$ cat config.mk
export PLATFORM = ihp-sg13g2
export DESIGN_NAME = multi_edge_detect
export DESIGN_NICKNAME = d
export VERILOG_FILES = /design/src/rtl/edge_pkg.sv /design/src/rtl/edge_ch.sv /design/src/rtl/multi_edge_detect.sv
export SDC_FILE = /design/constraint.sdc
export NUM_CORES = 1
export LEC_CHECK = 0
export BUFFER_PORTS_ARGS = -buffer_cell sg13g2_buf_2
export CAP_MARGIN = 20
export CORE_ASPECT_RATIO = 0.8
export CORE_MARGIN = 20
export CORE_UTILIZATION = 54
export CTS_CLUSTER_DIAMETER = 30
export DETAILED_ROUTE_END_ITERATION = 7
export PLACE_DENSITY = 0.85
export SLEW_MARGIN = 20
export SYNTH_ARGS = -nofsm -noshare
export SYNTH_HDL_FRONTEND = slang
export SYNTH_HIERARCHICAL = 1
export SYNTH_SLANG_ARGS = --single-unit
$ cat constraint.sdc
create_clock -name clk -period 1.05 [get_ports clk]
set_clock_uncertainty 0.2 [all_clocks]
set_input_delay 0.105 -clock clk [delete_from_list [all_inputs] [get_ports clk]]
set_output_delay 0.105 -clock clk [all_outputs]
set_load 0.1 [all_outputs]
$ cat src/rtl/edge_pkg.sv
// Shared edge-mode encodings and elaboration helpers for the multi-channel edge detector.
package edge_pkg;

    localparam logic [1:0] EDGE_OFF  = 2'b00;
    localparam logic [1:0] EDGE_RISE = 2'b01;
    localparam logic [1:0] EDGE_FALL = 2'b10;
    localparam logic [1:0] EDGE_BOTH = 2'b11;

    // Ceiling log2, used to size the debounce counter at elaboration time.
    function automatic int clog2(input int value);
        int result;
        result = 0;
        for (int v = value - 1; v > 0; v = v >> 1) begin
            result = result + 1;
        end
        return result;
    endfunction

endpackage

$ cat src/rtl/edge_ch.sv
// One conditioned input channel: synchroniser, debounce filter, edge select,
// one-cycle tick, sticky pending flag and saturating event counter.
module edge_ch
    import edge_pkg::*;
#(
    parameter int SYNC_STAGES = 2,
    parameter int DB_CYCLES   = 4,
    parameter int CNT_W       = 8,
    parameter bit RESET_LEVEL = 1'b1
) (
    input  logic             clk,
    input  logic             rst,
    input  logic             d,
    input  logic [1:0]       edge_sel,
    input  logic             clr,
    output logic             level,
    output logic             tick,
    output logic             pend,
    output logic [CNT_W-1:0] cnt
);

    localparam int                DB_W    = (DB_CYCLES > 1) ? clog2(DB_CYCLES) : 1;
    localparam logic [DB_W-1:0]   DB_LAST = DB_W'(DB_CYCLES - 1);
    localparam logic [CNT_W-1:0]  CNT_MAX = '1;

    logic [SYNC_STAGES-1:0] sync_q;
    logic                   s;
    logic [DB_W-1:0]        db_cnt;
    logic                   accept;
    logic                   tick_en;

    function automatic logic [CNT_W-1:0] sat_inc(input logic [CNT_W-1:0] v);
        return (v == CNT_MAX) ? v : v + CNT_W'(1);
    endfunction

    assign s      = sync_q[SYNC_STAGES-1];
    assign accept = (s != level) && (db_cnt == DB_LAST);

    // The mode is judged against the level being accepted, i.e. the new value s.
    always_comb begin
        tick_en = 1'b0;
        case (edge_sel)
            EDGE_OFF:  tick_en = 1'b0;
            EDGE_RISE: tick_en = s;
            EDGE_FALL: tick_en = ~s;
            EDGE_BOTH: tick_en = 1'b1;
            default:   tick_en = 1'b0;
        endcase
    end

    always_ff @(posedge clk or posedge rst) begin
        if (rst) begin
            sync_q <= {SYNC_STAGES{RESET_LEVEL}};
        end else begin
            sync_q <= {sync_q[SYNC_STAGES-2:0], d};
        end
    end

    // Any sample equal to the current level restarts the qualification window.
    always_ff @(posedge clk or posedge rst) begin
        if (rst) begin
            level  <= RESET_LEVEL;
            db_cnt <= '0;
        end else if (s == level) begin
            db_cnt <= '0;
        end else if (db_cnt == DB_LAST) begin
            level  <= s;
            db_cnt <= '0;
        end else begin
            db_cnt <= db_cnt + DB_W'(1);
        end
    end

    always_ff @(posedge clk or posedge rst) begin
        if (rst) begin
            tick <= 1'b0;
        end else begin
            tick <= accept & tick_en;
        end
    end

    // A tick coinciding with clr wins: the flag stays set and the count restarts at one.
    always_ff @(posedge clk or posedge rst) begin
        if (rst) begin
            pend <= 1'b0;
            cnt  <= '0;
        end else if (tick) begin
            pend <= 1'b1;
            cnt  <= clr ? CNT_W'(1) : sat_inc(cnt);
        end else if (clr) begin
            pend <= 1'b0;
            cnt  <= '0;
        end
    end

endmodule

$ cat src/rtl/multi_edge_detect.sv
// Multi-channel input conditioner: CH independent edge_ch channels plus a
// registered interrupt that reports any pending channel.
module multi_edge_detect
    import edge_pkg::*;
#(
    parameter int CH          = 4,
    parameter int SYNC_STAGES = 2,
    parameter int DB_CYCLES   = 4,
    parameter int CNT_W       = 8,
    parameter bit RESET_LEVEL = 1'b1
) (
    input  logic                clk,
    input  logic                rst,
    input  logic [CH-1:0]       d,
    input  logic [2*CH-1:0]     edge_sel,
    input  logic [CH-1:0]       clr,
    output logic [CH-1:0]       level,
    output logic [CH-1:0]       tick,
    output logic [CH-1:0]       pend,
    output logic [CH*CNT_W-1:0] cnt,
    output logic                irq
);

    for (genvar i = 0; i < CH; i++) begin : g_ch
        edge_ch #(
            .SYNC_STAGES (SYNC_STAGES),
            .DB_CYCLES   (DB_CYCLES),
            .CNT_W       (CNT_W),
            .RESET_LEVEL (RESET_LEVEL)
        ) u_ch (
            .clk      (clk),
            .rst      (rst),
            .d        (d[i]),
            .edge_sel (edge_sel[2*i +: 2]),
            .clr      (clr[i]),
            .level    (level[i]),
            .tick     (tick[i]),
            .pend     (pend[i]),
            .cnt      (cnt[CNT_W*i +: CNT_W])
        );
    end

    always_ff @(posedge clk or posedge rst) begin
        if (rst) begin
            irq <= 1'b0;
        end else begin
            irq <= |pend;
        end
    end

endmodule

---- Yosys cells after proc, flatten, opt, wreduce, memory -nomap -nowiden ----
Cells that the tools add are included.
word-level totals
  bits of input ports ..................... 18
  bits in registers ....................... 61
  logic and storage cells ................. 134
  output and inout bits ................... 45
operators by class
  multiplexer cells ....................... 36
  add/sub/neg operators ................... 8
  bitwise gates (word level) .............. 12
  reduce and logical (&&, ||, !) cells .... 21
  equal/unequal tests ..................... 32
operators by type and width
  operator               number
  $mux W8                16
  $add A8 B1 Y8 const B  4
  $eq A8 B8 Y1 const B   4
  $eq A2 B2 Y1 const B   12
  $mux W2                8
  $pmux W1 S4            4
  $reduce_and A2 Y1      8
  $add A2 B1 Y2 const B  4
  $eq A2 B1 Y1 const B   4
  $logic_not A2 Y1       4
  $mux W1                8
  $ne A2 B2 Y1 const B   4
  $not A1 Y1             8
  $reduce_bool A2 Y1     4
  $and A1 B1 Y1          4
  $eq A1 B1 Y1           4
  $logic_and A1 B1 Y1    4
  $ne A1 B1 Y1           4
  $reduce_or A4 Y1       1

---- Depth between registers and ports, before layout ----
Gate-level depths: netlist (run 1).
  word-level depth ........................ 4
  mapped depth ............................ 3
  depth with buffers taken out ............ 3

---- Cells and area by module ----
The synthesis (run 1) kept the hierarchy.
by module, submodules not included
  module                       cells an instance  instances  seq. area each (um2)  area each (um2)
  edge_ch at g_ch[1].u_ch ...  65                 3          734.8                 1226.5
  edge_ch at g_ch[0].u_ch      65                 1          734.8                 1215.6
  multi_edge_detect            3                  1          49.0                  68.9

---- Worst setup path before layout (run 1) ----
OpenSTA, ideal clock, no wires.
  path kind ............................... reg-to-reg
  start point ............................. reg g_ch[0].u_ch.tick
  end point ............................... reg g_ch[0].u_ch.cnt[6]
  clock period less this slack ............ 1.360 ns
  path buffers ............................ 0
  data required time ...................... 0.733 ns
  setup slack ............................. -0.310 ns
  stages on the path, launching flop included .. 4
  arrival time ............................ 1.043 ns
  setup time .............................. 0.117 ns
  cell sequence ........................... dfrbpq_1 nand3_1 or4_1 and3_1
between the ends
  longest elaborated chain between the ends .. 2
  elaborated cells between the ends (all ways) .. 3
  those cells by class .................... mux (1); reduce/logical (2)
RTL lines
  item                                 line           RTL
  from (decl)                          edge_ch.sv:17  output logic tick,
  from (signal assigned)               edge_ch.sv:78  tick <= accept & tick_en;
  $reduce_bool A2 Y1 (no source line)  n/a
  $reduce_and A2 Y1 (no source line)   n/a
  to (signal assigned)                 edge_ch.sv:89  cnt <= clr ? CNT_W'(1) : sat_inc(cnt);
  to (decl)                            edge_ch.sv:19  output logic [CNT_W-1:0] cnt
Parallel ways exist; a longest one is shown, timed or not.
A chain may end at the register's enable or synchronous reset.

---- Worst setup path after layout (run 1) ----
  start point ............................. reg g_ch[0].u_ch.cnt[5]
  end point ............................... reg g_ch[0].u_ch.cnt[6]
between the ends
  longest elaborated chain between the ends .. 4
  elaborated cells between the ends (all ways) .. 7
  those cells by class .................... add/sub (1); eq/ne (2); mux (3); reduce/logical (1)
RTL lines
  item           line           RTL
  $add A8 B1 Y8  edge_ch.sv:33  return (v == CNT_MAX) ? v : v + CNT_W'(1);
  $mux W8        edge_ch.sv:33
  $mux W8        edge_ch.sv:89
  $mux W8        edge_ch.sv:87  end else if (tick) begin
Parallel ways exist; a longest one is shown, timed or not. The select of a mux whose other input is x is not followed.

==> results of run 1 <==
cell families after synthesis:
kind of cell	share of synthesized area [%]
multiplexers	2.56
buffers and inverters	2.63
flip-flops	60.2
XOR/XNOR	2.63
AND/OR/NAND/NOR	22.4
AO/OA/AOI/OAI	9.54
registers in the layout, indices dropped and copies added (netlist names):
register	flops
g_ch.u_ch/sync_q	8
irq	1
g_ch.u_ch/tick	4
g_ch.u_ch/pend	4
g_ch.u_ch/db_cnt	8
g_ch.u_ch/cnt	32
g_ch.u_ch/level	4
report_power, final:
group	internal (uW)	switching (uW)
Combinational	506	758
Clock	1260	686
Sequential	3550	176
metrics by stage:
| stage | worst slack, ns | area, sq um | TNS (ns) | utilization, % | instances |
|---|---|---|---|---|---|
| 2_1_floorplan | -0.103 | 5040 | -0.634 | - | 263 |
| 3_3_place_gp | 0.0779 | 5710 | 0 | 67.5 | 339 |
| 3_5_place_dp | 0.0421 | 5710 | 0 | 67.5 | 339 |
| 4_1_cts | 0.000858 | 6900 | 0 | 81.6 | 387 |
| 5_1_grt | -0.0391 | 7240 | -0.108 | 85.6 | 393 |
| 6_report | -0.00941 | 7240 | -0.0154 | 85.6 | 393 |
routing by layer:
layer / share of wire, % / global-route usage (%)
Metal5: 0 / 0
Metal4: 5.6 / 0.201
Metal3: 39 / 10.7
Metal2: 56 / 21.9
synthesized netlist by cell type:
cell and instances:
a21o_1 4, a21oi_1 34, a221oi_1 1, and2_1 10, and3_1 7, and3_2 6, and4_1 10, dfrbpq_1 61
inv_1 24, mux2_1 7, nand2_1 9, nand3_1 21, nand3b_1 4, nand4_1 9, nor2_1 16, nor2b_1 8
nor3_1 10, o21ai_1 11, or4_1 2, xnor2_1 9
cell type report:
| class | instances | area, sq um | share of cell area (%) |
|---|---|---|---|
| clock buffer | 27 | 464 | 6.42 |
| clock inverter | 3 | 16.3 | 0.226 |
| inverter | 24 | 138 | 1.90 |
| multi-input combinational | 178 | 1850 | 25.5 |
| sequential | 61 | 3060 | 42.3 |
| timing repair buffer | 100 | 1710 | 23.6 |
path summary, 6_finish.rpt:
check	start	to	slack [ns]	cells past startpoint
worst max-delay path	g_ch[0].u_ch/cnt[5]$_DFFE_PP0P_	g_ch[0].u_ch/cnt[6]$_DFFE_PP0P_	-0.009	3
worst max register to register	g_ch[0].u_ch/cnt[5]$_DFFE_PP0P_	g_ch[0].u_ch/cnt[6]$_DFFE_PP0P_	-0.009	3
worst min register to register	g_ch[2].u_ch/sync_q[0]$_DFF_PP1_	g_ch[2].u_ch/sync_q[1]$_DFF_PP1_	0.009	0
min in group asynchronous	rst	irq$_DFF_PP0_	0.20	3
max in group asynchronous	rst	g_ch[3].u_ch/sync_q[0]$_DFF_PP1_	0.14	4
worst min-delay path	g_ch[2].u_ch/sync_q[0]$_DFF_PP1_	g_ch[2].u_ch/sync_q[1]$_DFF_PP1_	0.009	0
worst max-delay path: cells and delay by family (launching register included):
family / cells / cell delay (ns)
DFF: 1 / 0.22
and+or+nand+nor: 3 / 0.54
repair_timing:
item                                   in CTS  in global routing
gates cloned                                0                  0
setup buffers                               0                  6
gates resized for setup                    61                 37
pin swaps                                   0                  1
hold buffers                               20                  0
endpoints found under the hold margin      58                  0
setup endpoints to repair                  44                 39
==> summary.txt, run 1 <==
Outcome
  • Status: complete, but fails checks
  • Violated checks: fanout limit, setup timing

Logic synthesis
  • FF+latch count, synth: 61
  • Yosys top cell by area: dfrbpq_1
  • Syn Nets: 281
  • Seq/Total Area, Yosys: 60.2%
  • Yosys top cell area share: 60.2%
  • Syn Area/Cell: 18.9 sq um
  • Synth cell types: 20
  • Mapped cell area: 0.00496 sq mm
  • Syn Inst Count: 263
  • Area contributors post-synth: dfrbpq_1 (60%), a21oi_1 (6.2%), nand3_1 (3.8%)
  • Yosys warnings: 7

Timing
  • Final hold vios: 0
  • WHS: 0.00897 ns
  • Pins over their fanout limit: 1
  • Max_slew headroom: 91.5%
  • Min Clock Period, post-route: 1.06 ns
  • Final setup fails: 2
  • Fin worst setup slack: -0.00941 ns
  • Final Cycle Share: 101%
  • Worst-Margin Slew: 0.213 ns
  • Max Clk Rate: 0.944 GHz
  • Final slew viol count: 0

Finish
  • Leading cell type in the layout, fill and taps excluded: buf_8
  • Filler cells: 264
  • Area growth, synth to finish: 45.8%
  • Commonest non-fill, non-tap cells in the layout: buf_8 (59), dfrbpq_2 (42), a21oi_1 (34), inv_1 (23), buf_2 (22)
  • Share of post-route cells with drive strength above 1: 35.4%
  • N_diodes: 0
  • NumNets Final: 400

Global routing
  • Number of global-route vias before repair: 2385
  • First-pass GRT wire length: 16100 microns
  • GRT Overall Usage: 7.83%
  • Pin count of the biggest net entering global routing: 17
  • Initial antenna violation count: 0
  • GR Overflow Total: 0

Floorplanning
  • Tapcell count: 0
  • Die X: 147 microns
  • Starting Density: 58.7%
  • DIE AREA: 0.0185 sq mm
  • Placement Rows: 21
  • Core box area: 0.00846 sq mm
  • IO Pins: 63
  • Die extent in y: 126 microns

Route
  • Drt first pass iters: 4
  • Post-route antenna net violation count: 0
  • # DRC: 0
  • Vias post-DR: 2490
  • WL Metal2: 6090 microns
  • Initial DRC Count: 167
  • Vias/cell: 6.34
  • Metal3 wire length: 4230 microns
  • Metal4 Wirelength: 609 microns
  • WL final: 10900 microns
  • WL/cell: 27.8 microns

Worst setup path
  • Crit path DAT: 1.08 ns
  • Crit-path max FO: 6
  • CP cell instances: nand4_1 -> or4_1 -> and3_1
  • CP max stage cell: nand4_1
  • Crit path kind: reg -> reg
  • Critical path's largest stage delay: 0.23 ns
  • Crit. End Element: register
  • WP data required: 1.07 ns
  • Startpoint types: register

Clock tree
  • CTS Buffer Depth: 2
  • Root Driver: buf_4
  • Worst-skew pair later-pin latency: 0.33 ns
  • CTS Sinks: 61
  • TritonCTS buffer count: 17
  • CTS tree: done
  • H-Tree Depth: 4
  • Clock transition at path regs: 0.03 ns

Power
  • Leakage: 0.159 uW
  • PnR Total Power: 6940 uW
  • VDD IR-drop max: 8.89 mV
  • Power density cells: 958 mW/mm^2

Placement
  • Final Wtd Congestion: 0.532
  • Detailed placement HPWL: 7130 microns
  • I/O Buffers: 62

Min path
  • Hold Path Class: reg -> reg

Job
  • MaxCap Viol Count: 0
Note: power is estimated with default switching activity, not from simulation.
==> inputs of run 2 (changes only) <==
- BUFFER_PORTS_ARGS: -buffer_cell sg13g2_buf_2 -> default
- CORE_UTILIZATION: 54 -> 58
- DONT_BUFFER_PORTS: default -> 1
- PLACE_DENSITY: 0.85 -> 0.82
- SKIP_LAST_GASP: default -> 1
- SYNTH_HIERARCHICAL: 1 -> default
==> run 2 against run 1 <==
  * Wire length is 8.3% higher
  * Combinational power up 4%
  * Core utilization rose by 4.2 points
  * Sequential share of layout area is 1.1 points lower
  * Area after synthesis is 2.1% higher
  * Worst hold slack got worse by 0.0052 ns
  * Via count rose by 2.9%
  * Clock power about the same
  * Critical endpoint is now g_ch[1].u_ch.cnt[0]$_DFFE_PP0P_
  * Critical path depth is 1 higher
  * Largest cell class unchanged
  * Fmax is 0.59% lower
  * Worst setup slack worse by 0.0063 ns
  * The run still ends with fanout limit, setup timing unresolved
==> summary.txt, run 2 <==
Outcome
  • Status: complete, but fails checks (unchanged)
  • Violated checks: fanout limit, setup timing (unchanged)

Logic synthesis
  • Area contributors post-synth: dfrbpq_1 (59%), a21oi_1 (6.3%), mux2_1 (4.3%) (was dfrbpq_1 (60%), a21oi_1 (6.2%), nand3_1 (3.8%))
  • Synth cell types: 24 (was 20)
  • FF+latch count, synth: 61 (unchanged)
  • Syn Inst Count: 276 (was 263)
  • Syn Area/Cell: 18.4 sq um (was 18.9 sq um)
  • Syn Nets: 294 (was 281)
  • Most used DFF post-synth: dfrbpq_1 (unchanged)
  • Mapped cell area: 0.00507 sq mm (was 0.00496 sq mm)
  • Yosys top cell by area: dfrbpq_1 (unchanged)
  • Post-synth top cells: dfrbpq_1 (61), a21oi_1 (35), inv_1 (23), nand3_1 (19), nor2_1 (16) (was dfrbpq_1 (61), a21oi_1 (34), inv_1 (24), nand3_1 (21), nor2_1 (16))
  • Top-count cell post-synth: dfrbpq_1 (unchanged)
  • Yosys top cell area share: 59.0% (was 60.2%)
  • Yosys warnings: 1 (was 7)
  • Seq/Total Area, Yosys: 59.0% (was 60.2%)

Power
  • VDD IR-drop max: 13.5 mV (was 8.89 mV)
  • Power density cells: 947 mW/mm^2 (was 958 mW/mm^2)
  • PnR Total Power: 7030 uW (was 6940 uW)
  • Leakage: 0.153 uW (was 0.159 uW)

Finish
  • NumNets Final: 397 (was 400)
  • Most flops, register: g_ch.u_ch.cnt (was g_ch.u_ch/cnt)
  • N_diodes: 0 (unchanged)
  • Util after Layout: 89.8% (was 85.6%)
  • Leading cell type in the layout, fill and taps excluded: buf_8 (unchanged)
  • Max reg flops: 32 (unchanged)
  • Biggest regs: g_ch.u_ch.cnt: 32 flops, g_ch.u_ch.db_cnt: 8 flops, g_ch.u_ch.sync_q: 8 flops (was g_ch.u_ch/cnt: 32 flops, g_ch.u_ch/db_cnt: 8 flops, g_ch.u_ch/sync_q: 8 flops)
  • Area growth, synth to finish: 46.5% (was 45.8%)
  • Share of post-route cells with drive strength above 1: 31.7% (was 35.4%)
  • Commonest non-fill, non-tap cells in the layout: buf_8 (60), dfrbpq_2 (41), a21oi_1 (33), buf_1 (33), dlygate4sd3_1 (25) (was buf_8 (59), dfrbpq_2 (42), a21oi_1 (34), inv_1 (23), buf_2 (22))
  • Filler cells: 185 (was 264)

Clock tree
  • Clock transition at path regs: 0.03 ns (about the same)
  • CTS Sinks: 61 (unchanged)
  • CTS Buffer Depth: 2 (unchanged)
  • H-Tree Depth: 4 (unchanged)
  • TritonCTS buffer count: 17 (unchanged)
  • Worst-skew pair later-pin latency: 0.33 ns (about the same)
  • CTS tree: done (unchanged)
  • Root Driver: buf_4 (unchanged)

Floorplanning
  • Starting Density: 61.3% (was 58.7%)
  • Core box area: 0.00827 sq mm (was 0.00846 sq mm)
  • IO Pins: 63 (unchanged)
  • Placement Rows: 21 (unchanged)
  • Die extent in y: 124 microns (was 126 microns)
  • DIE AREA: 0.0179 sq mm (was 0.0185 sq mm)
  • Die X: 145 microns (was 147 microns)
  • Tapcell count: 0 (unchanged)

Placement
  • I/O Buffers: 0 (was 62)
  • Final Wtd Congestion: 0.534 (was 0.532)
  • Detailed placement HPWL: 6570 microns (was 7130 microns)

Route
  • Initial DRC Count: 200 (was 167)
  • Metal3 wire length: 4550 microns (was 4230 microns)
  • Post-route antenna net violation count: 0 (unchanged)
  • Vias/cell: 6.55 (was 6.34)
  • Drt first pass iters: 4 (unchanged)
  • WL final: 11800 microns (was 10900 microns)
  • Metal4 Wirelength: 766 microns (was 609 microns)
  • WL Metal2: 6510 microns (was 6090 microns)
  • WL/cell: 30.3 microns (was 27.8 microns)
  • # DRC: 0 (unchanged)
  • Vias post-DR: 2562 (was 2490)

Job
  • MaxCap Viol Count: 0 (unchanged)

Timing
  • Fin worst setup slack: -0.0157 ns (was -0.00941 ns)
  • Min Clock Period, post-route: 1.07 ns (was 1.06 ns)
  • RSZ-0062 raised after global routing: yes
  • Final hold vios: 0 (unchanged)
  • Max Clk Rate: 0.938 GHz (was 0.944 GHz)
  • Final slew viol count: 0 (unchanged)
  • Final Cycle Share: 101% (about the same)
  • Max_slew headroom: 91.7% (was 91.5%)
  • Pins over their fanout limit: 1 (unchanged)
  • Final setup fails: 2 (unchanged)
  • Worst-Margin Slew: 0.209 ns (was 0.213 ns)

Global routing
  • Number of global-route vias before repair: 2355 (was 2385)
  • First-pass GRT wire length: 16200 microns (was 16100 microns)
  • GRT Overall Usage: 8.12% (was 7.83%)
  • Pin count of the biggest net entering global routing: 17 (unchanged)
  • GR Overflow Total: 0 (unchanged)
  • Initial antenna violation count: 0 (unchanged)

Worst setup path
  • WP data required: 1.05 ns (was 1.07 ns)
  • Startpoint types: register (unchanged)
  • Crit path DAT: 1.06 ns (was 1.08 ns)
  • Crit path kind: reg -> reg (unchanged)
  • Crit. End Element: register (unchanged)
  • Crit-path max FO: 6 (unchanged)

Min path
  • Hold Path Class: reg -> reg (unchanged)
## run 2: cell types whose count changed after synthesis, sizes merged, moves of 2 or more
| cell | delta |
|---|---|
| and4 | +2 |
| a21oi | +2 |
| nand3 | -2 |
| nand2 | +3 |
| and3 | -7 |
| nor2b | +4 |
| and2 | -2 |
| nand4 | -4 |
| mux2 | +5 |
| buf | +16 |
| nor3 | +2 |
| o21ai | -2 |
## run 2: what timing repair did
action                                 in CTS  in global routing
endpoints found under the hold margin      80                  6
pin swaps                                   0                  6
setup endpoints to repair                  22                 51
hold buffers                               24                  1
setup buffers                               1                  4
gates resized for setup                    47                 50
## run 2: path summary, 6_finish.rpt
| kind | end | depth (start not counted) | slack (ns) | from |
|---|---|---|---|---|
| setup / recovery | g_ch[1].u_ch.cnt[0]$_DFFE_PP0P_ | 4 | -0.02 | g_ch[1].u_ch.cnt[5]$_DFFE_PP0P_ |
| hold / removal | g_ch[0].u_ch.sync_q[1]$_DFF_PP1_ | 0 | 0.004 | g_ch[0].u_ch.sync_q[0]$_DFF_PP1_ |
| setup reg to reg | g_ch[1].u_ch.cnt[0]$_DFFE_PP0P_ | 4 | -0.02 | g_ch[1].u_ch.cnt[5]$_DFFE_PP0P_ |
| hold reg to reg | g_ch[0].u_ch.sync_q[1]$_DFF_PP1_ | 0 | 0.004 | g_ch[0].u_ch.sync_q[0]$_DFF_PP1_ |
| max in group asynchronous | g_ch[3].u_ch.cnt[4]$_DFFE_PP0P_ | 4 | 0.14 | rst |
| min in group asynchronous | g_ch[3].u_ch.sync_q[0]$_DFF_PP1_ | 2 | 0.18 | rst |
## run 2: kinds of logic after synthesis
family	count (synthesis)	synth area share, %
AOI/OAI and AO/OA	48	8.92
DFF	61	59.0
xor gates and xnor gates	8	2.29
buffers and inverters	39	4.83
and+or+nand+nor	108	20.7
muxes	12	4.30
## run 2: critical path, cell delays in order, from the launching register on
cell and delay, ns:
dfrbpq_2 0.22, and4_2 0.26, buf_1 0.11, a21oi_2 0.07, a21oi_1 0.08
## run 2: routing by layer
| layer | share of wire [%] | GRT usage, % |
|---|---|---|
| Metal5 | 0.15 | 0 |
| Metal3 | 38 | 11.2 |
| Metal2 | 55 | 22.2 |
| Metal4 | 6.5 | 0.595 |
## run 2: cell type report
type	count	area, sq um	share of cell area (%)
Inverter	23	132	1.78
Timing Repair Buffer	100	1890	25.4
Clock buffer	28	472	6.36
Clock inverter	3	16.3	0.220
Sequential cell	61	3060	41.3
Multi-Input combinational cell	176	1850	25.0
## run 2: report_power, final
part           switching [uW]  total [uW]  internal [uW]
Sequential                195        3740           3550
Combinational             788        1310            517
Clock                     708        1980           1270
Total                    1690        7030           5340
## run 2: per-stage QoR
step                setup TNS, ns  hold WS [ns]  std cells  instance area, sq um  worst slack, ns
floorplan                   -1.33       -0.0442        276                  5150           -0.129
global placement                0       -0.0436        329                  5780           0.0618
detailed placement              0       -0.0430        329                  5780           0.0203
CTS                       -0.0211        -0.369        384                  6950          -0.0167
global route               -0.447        0.0102        391                  7420          -0.0667
finish                    -0.0190       0.00376        391                  7420          -0.0157
==> inputs of run 3 (changes only) <==
- PLACE_DENSITY: 0.82 -> 0.78
==> run 3 against run 2 <==
  * The run still ends with fanout limit, setup timing unresolved
  * Die area unchanged
  * Register-to-register slack worse by 0.03 ns
  * First-iteration DRC count grew 35%
  * Via count increased by 7.6%
  * Largest power group unchanged
  * Non-clock buffer count is 5 higher
  * Worst setup slack worse by 0.027 ns
  * Sequential share of layout area decreased by 0.74 points
  * Fmax shrank 2.5%
  * Highest routed layer is now Metal4
  * Final cell count is 0.77% higher
==> summary.txt, run 3 (same netlist as run 2, synthesis figures left out) <==
Finish
  • Commonest non-fill, non-tap cells in the layout: buf_8 (61), dfrbpq_2 (40), a21oi_1 (32), buf_1 (29), dlygate4sd3_1 (23) (was buf_8 (60), dfrbpq_2 (41), a21oi_1 (33), buf_1 (33), dlygate4sd3_1 (25))
  • Leading cell type in the layout, fill and taps excluded: buf_8 (unchanged)
  • Biggest regs: g_ch.u_ch.cnt: 32 flops, g_ch.u_ch.db_cnt: 8 flops, g_ch.u_ch.sync_q: 8 flops (unchanged)
  • NumNets Final: 402 (was 397)
  • Fin cells: 394 (was 391)
  • Most flops, register: g_ch.u_ch.cnt (unchanged)
  • Max reg flops: 32 (unchanged)
  • N_diodes: 0 (unchanged)
  • Share of post-route cells with drive strength above 1: 34.5% (was 31.7%)
  • Area growth, synth to finish: 49.1% (was 46.5%)
  • Filler cells: 180 (was 185)

Power
  • Cell internal pwr: 5340 uW (about the same)
  • Leakage: 0.149 uW (was 0.153 uW)
  • Flop pwr share: 52.7% (was 53.3%)
  • Proportion of power drawn by the clock network: 28.1% (was 28.2%)
  • Combinational share of power: 19.2% (was 18.6%)
  • Power density cells: 941 mW/mm^2 (was 947 mW/mm^2)
  • VDD IR-drop max: 9.29 mV (was 13.5 mV)
  • NetSw: 1770 uW (was 1690 uW)
  • Net Sw Frac: 24.8% (was 24.1%)

Clock tree
  • Clock transition at path regs: 0.04 ns (was 0.03 ns)
  • CTS Buffer Depth: 2 (unchanged)
  • TritonCTS buffer count: 17 (unchanged)
  • H-Tree Depth: 4 (unchanged)
  • CTS tree: done (unchanged)
  • Worst-skew pair later-pin latency: 0.33 ns (about the same)
  • CTS Sinks: 61 (unchanged)
  • Root Driver: buf_4 (unchanged)

Outcome
  • Violated checks: fanout limit, setup timing (unchanged)
  • Status: complete, but fails checks (unchanged)

Route
  • Metal4 Wirelength: 1250 microns (was 766 microns)
  • Vias/cell: 6.99 (was 6.55)
  • WL Metal2: 6970 microns (was 6510 microns)
  • WL final: 13500 microns (was 11800 microns)
  • # DRC: 0 (unchanged)
  • Drt first pass iters: 4 (unchanged)
  • Vias post-DR: 2756 (was 2562)
  • WL/cell: 34.2 microns (was 30.3 microns)
  • Metal3 wire length: 5250 microns (was 4550 microns)
  • Initial DRC Count: 269 (was 200)
  • Post-route antenna net violation count: 0 (unchanged)

Floorplanning
  • Tapcell count: 0 (unchanged)
  • Core box area: 0.00827 sq mm (unchanged)
  • DIE AREA: 0.0179 sq mm (unchanged)
  • Die X: 145 microns (unchanged)
  • Placement Rows: 21 (unchanged)
  • Die extent in y: 124 microns (unchanged)
  • Starting Density: 61.3% (unchanged)
  • IO Pins: 63 (unchanged)

Timing
  • Pins over their fanout limit: 1 (unchanged)
  • Final setup fails: 7 (was 2)
  • Worst-Margin Slew: 0.201 ns (was 0.209 ns)
  • Fin worst setup slack: -0.0429 ns (was -0.0157 ns)
  • Final Cycle Share: 104% (was 101%)
  • Final hold vios: 0 (unchanged)
  • Max Clk Rate: 0.915 GHz (was 0.938 GHz)
  • Final slew viol count: 0 (unchanged)
  • Min Clock Period, post-route: 1.09 ns (was 1.07 ns)
  • RSZ-0062 raised after global routing: yes (unchanged)
  • Fin Setup TNS: -0.109 ns (was -0.0190 ns)
  • Max_slew headroom: 92.0% (was 91.7%)

Placement
  • Final Wtd Congestion: 0.525 (was 0.534)
  • Detailed placement HPWL: 7040 microns (was 6570 microns)
  • I/O Buffers: 0 (unchanged)
  • Placed Cells: 331 (was 329)

Global routing
  • Pin count of the biggest net entering global routing: 17 (unchanged)
  • First-pass GRT wire length: 17400 microns (was 16200 microns)
  • Initial antenna violation count: 0 (unchanged)
  • Number of global-route vias before repair: 2453 (was 2355)
  • GR Overflow Total: 0 (unchanged)
  • GRT Overall Usage: 8.68% (was 8.12%)

Worst setup path
  • Crit path kind: reg -> reg (unchanged)
  • WP data required: 1.04 ns (was 1.05 ns)
  • Crit. End Element: register (unchanged)
  • Crit-path max FO: 6 (unchanged)
  • Startpoint types: register (unchanged)
  • Crit path DAT: 1.08 ns (was 1.06 ns)

Min path
  • Hold Path Class: reg -> reg (unchanged)

Job
  • MaxCap Viol Count: 0 (unchanged)
[run 3: critical path: stages, from the launching register on]
cell	delay, ns
dfrbpq_2	0.22
and4_2	0.28
a21oi_1	0.12
nor3_2	0.14
[run 3: final cells by class]
type                       instances  area [sq um]  share of cell area [%]
clock buffer                      26           457                    6.05
clock inverter                     3          16.3                   0.216
multi-input combinational        176          1870                    24.7
inverter                          23           134                    1.78
sequential                        61          3060                    40.5
timing repair buffer             105          2020                    26.7
[run 3: what timing repair did]
item | in CTS | in global routing
hold endpoints to repair | 73 | 0
pin swaps | 1 | 6
endpoints found under the setup margin | 25 | 49
gates resized for setup | 54 | 50
hold buffers | 23 | 0
setup buffers | 0 | 10
[run 3: metal layers]
| layer | GRT usage (%) | part of all wire [%] |
|---|---|---|
| Metal4 | 0.129 | 9.3 |
| Metal3 | 12.1 | 39 |
| Metal2 | 24.2 | 52 |
| Metal5 | 0 | 0 |
[run 3: metrics by stage]
step	utilization, %	hold WS (ns)	instance area [sq um]	power, uW	setup slack (ns)
finish	91.4	0.00574	7550	7110	-0.0429
detailed placement	70.7	-0.0430	5850	4700	-0.0136
global placement	70.7	-0.0434	5850	4670	0.0421
floorplan	-	-0.0442	5150	4490	-0.129
global route	91.4	0.0105	7550	7290	-0.0483
CTS	84.9	0.00419	7020	6860	-0.0276
[run 3: power groups by stage]
stage | sequential (uW) | clock (uW) | combinational (uW)
final | 3750 | 2000 | 1370
after global routing | 3760 | 2100 | 1420
after CTS | 3710 | 1940 | 1210
after detailed placement | 3720 | 0 | 982
after global placement | 3700 | 0 | 967
after floorplan | 3800 | 0 | 693
[run 3: final timing paths]
check	from	endpoint	slack, ns	depth (start not counted)
worst min-delay path	g_ch[3].u_ch.sync_q[0]$_DFF_PP1_	g_ch[3].u_ch.sync_q[1]$_DFF_PP1_	0.006	0
worst min register to register	g_ch[3].u_ch.sync_q[0]$_DFF_PP1_	g_ch[3].u_ch.sync_q[1]$_DFF_PP1_	0.006	0
max in group asynchronous	rst	g_ch[3].u_ch.db_cnt[1]$_DFF_PP0_	0.14	4
worst max-delay path	g_ch[1].u_ch.cnt[5]$_DFFE_PP0P_	g_ch[1].u_ch.cnt[6]$_DFFE_PP0P_	-0.04	3
worst max register to register	g_ch[1].u_ch.cnt[5]$_DFFE_PP0P_	g_ch[1].u_ch.cnt[6]$_DFFE_PP0P_	-0.04	3
min in group asynchronous	rst	g_ch[1].u_ch.cnt[3]$_DFFE_PP0P_	0.19	2
